### config.mk
export PLATFORM = asap7
export DESIGN_NAME = iir_section_seq
export DESIGN_NICKNAME = d
export VERILOG_FILES = /design/src/rtl/iir_section_seq.sv
export SDC_FILE = /design/constraint.sdc
export NUM_CORES = 1
export LEC_CHECK = 0
export BUFFER_PORTS_ARGS = -buffer_cell BUFx2_ASAP7_75t_R
export CAP_MARGIN = 20
export CELL_PAD_IN_SITES_DETAIL_PLACEMENT = 1
export CELL_PAD_IN_SITES_GLOBAL_PLACEMENT = 1
export CORE_MARGIN = 2
export CORE_UTILIZATION = 38
export CORNER = WC
export CTS_CLUSTER_DIAMETER = 25
export DETAILED_ROUTE_END_ITERATION = 10
export GPL_ROUTABILITY_DRIVEN = 0
export PLACE_DENSITY = 0.69
export SLEW_MARGIN = 20
export SYNTH_ARGS = -nofsm -noshare
export SYNTH_HDL_FRONTEND = slang
export SYNTH_SLANG_ARGS = --single-unit
### constraint.sdc
# times in ps, capacitances in fF
create_clock -name clk -period 700 [get_ports clk]
set_input_delay 70 -clock clk [delete_from_list [all_inputs] [get_ports clk]]
set_output_delay 70 -clock clk [all_outputs]
set_load 2 [all_outputs]
### src/rtl/iir_section_seq.sv
// First-order IIR section y = b0*x + b1*x1 + a1*y1 built around one shared external multiplier.
// Define IIR_SAT_EN to saturate y_out; otherwise y_out wraps to the low 4 bits.
module iir_section_seq #(
  parameter int ACC_W = 10
) (
  input  logic                    clk,
  input  logic                    rst_n,
  input  logic                    in_valid,
  output logic                    in_ready,
  input  logic signed [3:0]       x_in,
  input  logic signed [3:0]       b0,
  input  logic signed [3:0]       b1,
  input  logic signed [3:0]       a1,
  input  logic                    hist_clr,
  output logic signed [3:0]       mult_a,
  output logic signed [3:0]       mult_b,
  input  logic signed [7:0]       mult_p,
  output logic                    out_valid,
  input  logic                    out_ready,
  output logic signed [3:0]       y_out,
  output logic signed [ACC_W-1:0] acc_out
);

  typedef enum logic [2:0] {IDLE, MUL0, MUL1, MUL2, DONE} state_t;

  state_t                  state_q;
  logic                    ready_q;
  logic                    outValid_q;
  logic signed [3:0]       x_q, b0_q, b1_q, a1_q;
  logic signed [3:0]       x1_q, y1_q, yOut_q;
  logic signed [ACC_W-1:0] acc_q, accOut_q;
  logic signed [ACC_W-1:0] prodExt_d, acc_d;
  logic signed [3:0]       y_d;
  logic                    inFire;

  assign in_ready  = ready_q && !hist_clr;
  assign inFire    = in_valid && in_ready;
  assign out_valid = outValid_q;
  assign y_out     = yOut_q;
  assign acc_out   = accOut_q;

  assign prodExt_d = {{(ACC_W-8){mult_p[7]}}, mult_p};
  assign acc_d     = (state_q == MUL0) ? prodExt_d : acc_q + prodExt_d;

`ifdef IIR_SAT_EN
  localparam logic signed [ACC_W-1:0] Y_MAX = 7;
  localparam logic signed [ACC_W-1:0] Y_MIN = -8;
  logic signed [ACC_W-1:0] shifted_d;

  assign shifted_d = acc_q >>> 3;

  always_comb begin
    if (shifted_d > Y_MAX)      y_d = 4'sd7;
    else if (shifted_d < Y_MIN) y_d = -4'sd8;
    else                        y_d = shifted_d[3:0];
  end
`else
  // Low 4 bits of acc >>> 3 are simply acc[6:3]; the arithmetic shift only affects discarded bits.
  assign y_d = acc_q[6:3];
`endif

  always_comb begin
    mult_a = '0;
    mult_b = '0;
    case (state_q)
      MUL0: begin
        mult_a = x_q;
        mult_b = b0_q;
      end
      MUL1: begin
        mult_a = x1_q;
        mult_b = b1_q;
      end
      MUL2: begin
        mult_a = y1_q;
        mult_b = a1_q;
      end
      default: ;
    endcase
  end

  always_ff @(posedge clk or negedge rst_n) begin
    if (!rst_n) begin
      state_q    <= IDLE;
      ready_q    <= 1'b0;
      outValid_q <= 1'b0;
      x_q        <= '0;
      b0_q       <= '0;
      b1_q       <= '0;
      a1_q       <= '0;
      x1_q       <= '0;
      y1_q       <= '0;
      yOut_q     <= '0;
      acc_q      <= '0;
      accOut_q   <= '0;
    end else begin
      case (state_q)
        IDLE: begin
          ready_q <= 1'b1;
          if (hist_clr) begin
            x1_q <= '0;
            y1_q <= '0;
          end else if (inFire) begin
            x_q     <= x_in;
            b0_q    <= b0;
            b1_q    <= b1;
            a1_q    <= a1;
            ready_q <= 1'b0;
            state_q <= MUL0;
          end
        end
        MUL0: begin
          acc_q   <= acc_d;
          state_q <= MUL1;
        end
        MUL1: begin
          acc_q   <= acc_d;
          state_q <= MUL2;
        end
        MUL2: begin
          acc_q   <= acc_d;
          state_q <= DONE;
        end
        DONE: begin
          // First DONE cycle registers the result; it then holds until the consumer takes it.
          if (!outValid_q) begin
            outValid_q <= 1'b1;
            yOut_q     <= y_d;
            accOut_q   <= acc_q;
          end else if (out_ready) begin
            outValid_q <= 1'b0;
            x1_q       <= x_q;
            y1_q       <= yOut_q;
            ready_q    <= 1'b1;
            state_q    <= IDLE;
          end
        end
        default: state_q <= IDLE;
      endcase
    end
  end

endmodule

; After elaboration in Yosys (flattened, before gate mapping)
; Index checks and enable logic that the tools add are counted.
; W data, S select, Z words.
[word_totals]
ff_bits = 53
input_bits = 29
out_inout_bits = 24
[classes]
bitwise = 2
n_addsub = 1
n_eq_ne = 9
reduce_logical = 11
mux = 22
[ops]
columns = op, n
row1 = $pmux W4 S3, 2
row2 = $mux W4, 5
row3 = $pmux W4 S2, 2
row4 = $pmux W3 S5, 1
row5 = $mux W3, 4
row6 = $add A10 B8 Y10, 1
row7 = $mux W10, 1
row8 = $ne A2 B2 Y1 const B, 5
row9 = $reduce_and A4 Y1, 2
row10 = $eq A3 B2 Y1 const B, 2
row11 = $mux W1, 6
row12 = $reduce_and A3 Y1, 2
row13 = $eq A3 B1 Y1 const B, 1
row14 = $eq A3 B3 Y1 const B, 1
row15 = $logic_not A3 Y1, 1
row16 = $reduce_or A3 Y1, 1
row17 = $logic_and A1 B1 Y1, 2
row18 = $not A1 Y1, 2
row19 = $pmux W1 S2, 1
row20 = $reduce_and A2 Y1, 1
row21 = $reduce_bool A2 Y1, 1
row22 = $logic_not A1 Y1, 1

; Longest topological paths before layout
; Gate-level depths: netlist of run 1.
[logic_depth]
depth_word = 6
mapped_depth = 10

; Worst setup path after synthesis of run 1
; OpenSTA, ideal clock, no wires.
[synth_path]
kind = register -> register
startpoint = register acc_q[0]
endpoint = register acc_q[8]
n_path_buf = 1
t_required_ps = 689.4
arrival_ps = 530.8
path_slack_ps = 158.6
setup_time_ps = 10.6
path_stages_with_launch = 11
cell_sequence = DFFASRHQNx1 INVx1 AND2x2 FAx1 INVx1 AO22x1 OA211x2 OR4x1 OA211x2 OA211x2 BUFx6f
[synth_between]
elab_chain_len = 2
[synth_lines]
columns = item, line
row1 = from (decl), 31  ; logic signed [ACC_W-1:0] acc_q, accOut_q;
row2 = from (signal assigned), 94  ; acc_q <= '0;
row3 = from (signal assigned), 113  ; acc_q <= acc_d;
row4 = from (signal assigned), 117  ; acc_q <= acc_d;
row5 = $add A10 B8 Y10, 43  ; assign acc_d = (state_q == MUL0) ? prodExt_d : acc_q + prodExt_d;
row6 = $mux W10, 43
; Every way passes these cells.
; A chain may end at the register's enable or synchronous reset.

; Final worst setup path of run 1
[layout_path]
startpoint = register acc_q[0]
endpoint = register acc_q[6]
; Same word-level chain as after synthesis.

==> results.yml, run 1 <==
run_status:
  status: "complete, no violations"
route:
  firstDrtPassIters: 3
  post-route-drc-count: 0
  m4WireLength_um: 76
  drt_wl_total_um: 1080
  wl_per_cell_um: 2.08
  drtIter0Drc: 86
  via_per_inst: 6.65
  drtAntennaViolNets: 0
  vias: 3471
  wl_m3_um: 511
  drt-m2-wl_um: 454
setup_path:
  cp.arrival_ps: 605
  critical_path_class: "reg2reg"
  endpoint_kind: "flop"
  cp.required_ps: 757
  start_kind: "flop"
  worstPathMaxFanout: 4
  cp-startpoint: "acc_q[0]$_DFFE_PN0P_"
  reg2reg_from: "acc_q[0]$_DFFE_PN0P_"
finish:
  drive_gt1_share_pct: 29.9
  regArea_um2: 18.6
  nets: 472
  multiInputGateArea_um2: 24.5
  fillCellCount: 807
  areaGrowthSynthToFinish_pct: 17.1
  fin_util_pct: 46.0
  n_antenna_cell: 0
floorplanning:
  start_util_pct: 39.3
  core_area_um2: 119
  fp-row-count: 40
  die_h_um: 15.1
  die_w_um: 15.1
  pin_count: 53
  die-area_um2: 228
power:
  power_frac_seq_pct: 32.2
  power_density_nw_per_um2: 7870
  power.switching_mw: 0.181
  ir_drop_v: 0.00303
  p_comb_share_pct: 59.6
  leakagePower_nw: 492
  p_int_mw: 0.250
  clkPwrFrac_pct: 8.3
  swShare_pct: 42.0
placed_design:
  hpwl_um: 814
  io_buffers: 52
timing:
  finalHoldViolations: 0
  worst_pin_slew_ps: 180
  setup_viol: 0
  clock_skew_ps: 6.01
  rsz0062_at_grt: "no"
  slew-limit-headroom_pct: 43.8
  final_max_slew_viol_count: 0
  fin_crit_ps: 547
  finalCritPeriodShare_pct: 78.2
  fin_setup_tns_ps: 0
  max_freq_ghz: 1.83
global_routing:
  grt_usage_pct: 5.70
  grt_pass1_vias: 3306
  grt_pass1_wl_um: 1710
  grt-ovfl-total: 0
  grt_start_max_net_pins: 35
synth:
  yosysSeqAreaShare_pct: 39.8
  synth_area_leader_cell: "DFFASRHQNx1"
  synth-async-reset-ratio_pct: 100
  yosysMostFrequentCell: "DFFASRHQNx1"
  yosysTopAreaCellShare_pct: 39.8
  yosys_register_bits: 49
  synthTopCellsByArea: "DFFASRHQNx1 (40%), AO21x1 (7.9%), NAND2x1 (5.4%)"
  synth_top_cells_by_count: "DFFASRHQNx1 (49), AO21x1 (42), INVx1 (33)"
  synth-main-ff-cell: "DFFASRHQNx1"
  ys_types: 35
  synthesis.area_um2: 46.7
  synth_area_per_cell_um2: 0.135
  synth_cells: 347
  yosys_warnings: 1
cts:
  clock_latency_ps: 85
  post-cts-setup-buffer-count: 0
  clockBufferDepth: 2
  cts_resized: 0
  htreeDepth: 2
  cts_tree: "done"
  numCtsBuffers: 5
  root_buffer: "BUFx4"
  path_clk_slew_ps: 44
  cts.sinks: 49
  cts_hold_buf: 1
hold_path:
  hp-class: "in2reg"
  min_from: "x_in[1]"
job:
  cap_violations: 0
[critical path, stage by stage, from the launching register on]
cell and delay, ps:
DFFASRHQNx1 94, INVx1 26, AND2x2 39, FAx1 62, INVx1 52, MAJx2 59
AO21x1 46, AO32x1 67, NAND2x1 26, AND4x1 47
[state kept, by name (all words and copies together) (netlist names)]
| signal | count |
|---|---|
| acc_out | 7 |
| y1_q | 4 |
| b1_q | 4 |
| ready_q | 1 |
| y_out | 3 |
| x_q | 4 |
| a1_q | 4 |
| b0_q | 4 |
| out_valid | 1 |
| acc_q | 10 |
| x1_q | 4 |
| state_q | 3 |
[layer usage]
metal | vias up | track usage [%] | part of all wire [%]
M7 | - | 0 | 0
M6 | 0 | 0 | 0
M5 | 0 | 1.69 | 3.9
M4 | 34 | 1.81 | 7.0
M3 | 151 | 11.1 | 47
M2 | 1964 | 13.2 | 42
M1 | 1322 | - | -
[metrics by stage]
step / total power [mW] / setup WS, ps / cell area (µm²) / hold slack, ps / cells
finish: 0.431 / 153 / 54.7 / 8.04 / 522
floorplan: 0.359 / 159 / 48.8 / 41.8 / 395
CTS: 0.433 / 158 / 54.1 / 7.00 / 518
detailed placement: 0.397 / 161 / 53.2 / 83.4 / 510
global route: 0.452 / 137 / 54.7 / 2.28 / 522
global placement: 0.394 / 170 / 53.2 / 81.7 / 510
[power by group through the flow]
stage | Combinational, mW | Clock, mW | Sequential (mW)
floorplan | 0.226 | 0 | 0.133
global placement | 0.254 | 0 | 0.141
detailed placement | 0.256 | 0 | 0.141
CTS | 0.257 | 0.0364 | 0.139
global route | 0.272 | 0.0386 | 0.141
finish | 0.257 | 0.0357 | 0.139
[layout by cell type (no fill, tap or decap), types with 8 or more instances in the layout]
cell type / count
TIEHIx1: 49
NOR2x1: 20
NAND2x1: 29
AO22x1: 8
OR3x1: 20
INVx1: 33
AND2x2: 25
AND3x1: 13
OAI21x1: 11
AO21x1: 42
DFFASRHQNx1: 49
OAI22x1: 9
OA21x2: 16
BUFx2: 58
OA211x2: 8
[final cells by class]
class	instances	share of cell area, %
clock buffers	6	1.25
clock inverters	1	0.160
inverters	34	2.75
multi-input cells	240	44.7
flip-flops and latches	49	34.0
well taps	80	4.26
tie cells	49	3.92
repair buffers	63	9.01
[cells by family after synthesis]
kind of cell | Yosys count | synth area share, %
DFF | 49 | 39.8
AOI/OAI and AO/OA | 110 | 26.1
other | 1 | 0.0937
xor gates and xnor gates | 6 | 2.15
buffers and inverters | 57 | 7.77
and+or+nand+nor | 122 | 23.4
adders and majority gates | 2 | 0.718
[worst paths after layout]
check | endpoint | slack [ps] | cells past startpoint
setup / recovery | acc_q[6]$_DFFE_PN0P_ | 153 | 9
hold / removal | x_q[1]$_DFFE_PN0P_ | 8 | 2
setup reg to reg | acc_q[6]$_DFFE_PN0P_ | 153 | 9
hold reg to reg | y1_q[2]$_DFFE_PN0P_ | 81 | 1
max in group asynchronous | b1_q[2]$_DFFE_PN0P_ | 472 | 5
min in group asynchronous | acc_q[4]$_DFFE_PN0P_ | 15 | 2
No activity file was read; power rests on OpenSTA's default activity.
==> run 2: changes to the inputs <==
--- a/config.mk
+++ b/config.mk
@@ -15,7 +15,7 @@
 export CTS_CLUSTER_DIAMETER = 25
 export DETAILED_ROUTE_END_ITERATION = 10
 export GPL_ROUTABILITY_DRIVEN = 0
-export PLACE_DENSITY = 0.69
+export PLACE_DENSITY = 0.72
 export SLEW_MARGIN = 20
 export SYNTH_ARGS = -nofsm -noshare
 export SYNTH_HDL_FRONTEND = slang
==> constraint.sdc (replaced) <==
# times in ps, capacitances in fF
create_clock -name clk -period 440 [get_ports clk]
set_input_delay 44 -clock clk [delete_from_list [all_inputs] [get_ports clk]]
set_output_delay 44 -clock clk [all_outputs]
set_load 2 [all_outputs]
==> results.yml, run 2 (synthesized netlist as in run 1, its figures left out) <==
floorplanning:
  pin_count: 53
  start_util_pct: 39.3
  fp-row-count: 40
  core_area_um2: 119
  die_h_um: 15.1
  die_w_um: 15.1
  die-area_um2: 228
power:
  power_density_nw_per_um2: 12800
  leakagePower_nw: 596
  ir_drop_v: 0.00536
finish:
  final_common_cell: "BUFx2"
  nets: 529
  design_area_um2: 60.3
  n_antenna_cell: 0
  fillCellCount: 848
  largest_register_ffs: 10
  most-common-layout-cells: "BUFx2 (101), DFFASRHQNx1 (49), TIEHIx1 (49)"
  areaGrowthSynthToFinish_pct: 29.1
  regMostFlops: "acc_q"
  fin_util_pct: 50.7
  drive_gt1_share_pct: 38.8
route:
  via_per_inst: 6.57
  vias: 3810
  firstDrtPassIters: 4
  drt-m2-wl_um: 447
  wl_m3_um: 536
  post-route-drc-count: 0
  wl_per_cell_um: 1.95
  drt_wl_total_um: 1130
  drtIter0Drc: 59
  drtAntennaViolNets: 0
  m4WireLength_um: 99
timing:
  final_max_slew_viol_count: 0
  finalHoldViolations: 0
  setup_viol: 11
  fin_setup_tns_ps: -245
  slew-limit-headroom_pct: 46.2
  max_freq_ghz: 2.04
  hold_ws_ps: 0.297
  clock_skew_ps: 6.81
  worst_pin_slew_ps: 172
  fin_ws_ps: -50.4
  rsz0062_at_grt: "yes"
  finalCritPeriodShare_pct: 111
  fin_crit_ps: 490
cts:
  clockBufferDepth: 2
  root_buffer: "BUFx4"
  path_clk_slew_ps: 45
  htreeDepth: 2
  clock_latency_ps: 86
  cts.sinks: 49
  numCtsBuffers: 5
  cts_tree: "done"
global_routing:
  grt_usage_pct: 6.06
  grt_start_max_net_pins: 31
  grt-ovfl-total: 0
  grt_pass1_vias: 3668
  grt_pass1_wl_um: 1830
setup_path:
  endpoint_kind: "flop"
  start_kind: "flop"
  critical_path_class: "reg2reg"
  cp.arrival_ps: 550
  worstPathMaxFanout: 4
  cp.required_ps: 499
run_status:
  violations: "negative setup slack"
  status: "complete, but fails checks"
job:
  cap_violations: 0
placed_design:
  io_buffers: 52
  pre_cts_ws_ps: -46.4
  dpl_cell_area_um2: 55.6
  hpwl_um: 844
hold_path:
  hp-class: "in2async"
[run 2: cell types whose count changed in the layout (fill, tap and decap cells not counted), sizes merged]
cell  change
BUF      +58
[run 2: per-stage QoR]
stage          power [mW]  cells
6_report            0.771    580
5_1_grt             0.806    580
4_1_cts             0.766    578
3_5_place_dp        0.661    539
3_3_place_gp        0.654    539
2_1_floorplan       0.571    395
[run 2: per-layer routing]
layer  vias to the layer above  track usage (%)  share of wire (%)
M2                        2127             14.4                 39
M3                         203             11.6                 47
M1                        1438                -                  -
M6                           0                0                  0
M5                           0             1.90                4.2
M7                           -                0                  0
M4                          42             1.65                8.7
[run 2: worst paths after layout]
kind,start,end,slack [ps],cells after the start
min in group clk,b0[3],b0_q[3]$_DFFE_PN0P_,8,3
min reg2reg,y1_q[1]$_DFFE_PN0P_,y1_q[1]$_DFFE_PN0P_,82,1
max,acc_q[0]$_DFFE_PN0P_,acc_q[6]$_DFFE_PN0P_,-50,10
max reg2reg,acc_q[0]$_DFFE_PN0P_,acc_q[6]$_DFFE_PN0P_,-50,10
max in group asynchronous,rst_n,b0_q[0]$_DFFE_PN0P_,296,3
min,rst_n,x1_q[0]$_DFFE_PN0P_,0.3,2
[run 2: critical path, cell delays in order (launching register included)]
cell and delay [ps]:
DFFASRHQNx1 95, INVx1 21, AND2x2 36, FAx1 38, INVx1 35, BUFx3 36, MAJx2 43, AO21x1 37
AO32x1 57, NAND2x1 22, AND4x1 45
[run 2: repair_timing]
action | CTS | global route
gates cloned | 1 | 0
endpoints found under the hold margin | 40 | 0
gates resized for setup | 31 | 9
setup buffers | 13 | 3
hold buffers | 17 | 0
pin swaps | 11 | 7
endpoints found under the setup margin | 11 | 15
[run 2: area by class of cell]
class	instances	area, µm²	area share (%)
multi-input cells	240	25.0	41.5
flip-flops and latches	49	18.6	30.8
repair buffers	120	9.77	16.2
well taps	80	2.33	3.87
tie cells	49	2.14	3.55
inverters	34	1.53	2.54
clock buffers	7	0.787	1.31
clock inverters	1	0.117	0.193
[run 2: power by group]
part	internal, mW	total (mW)	switching [mW]	leakage, nW
sequential	0.171	0.214	0.0438	114
combinational	0.263	0.495	0.232	467
clock	0.0267	0.0616	0.0349	15.6
total	0.460	0.771	0.310	596
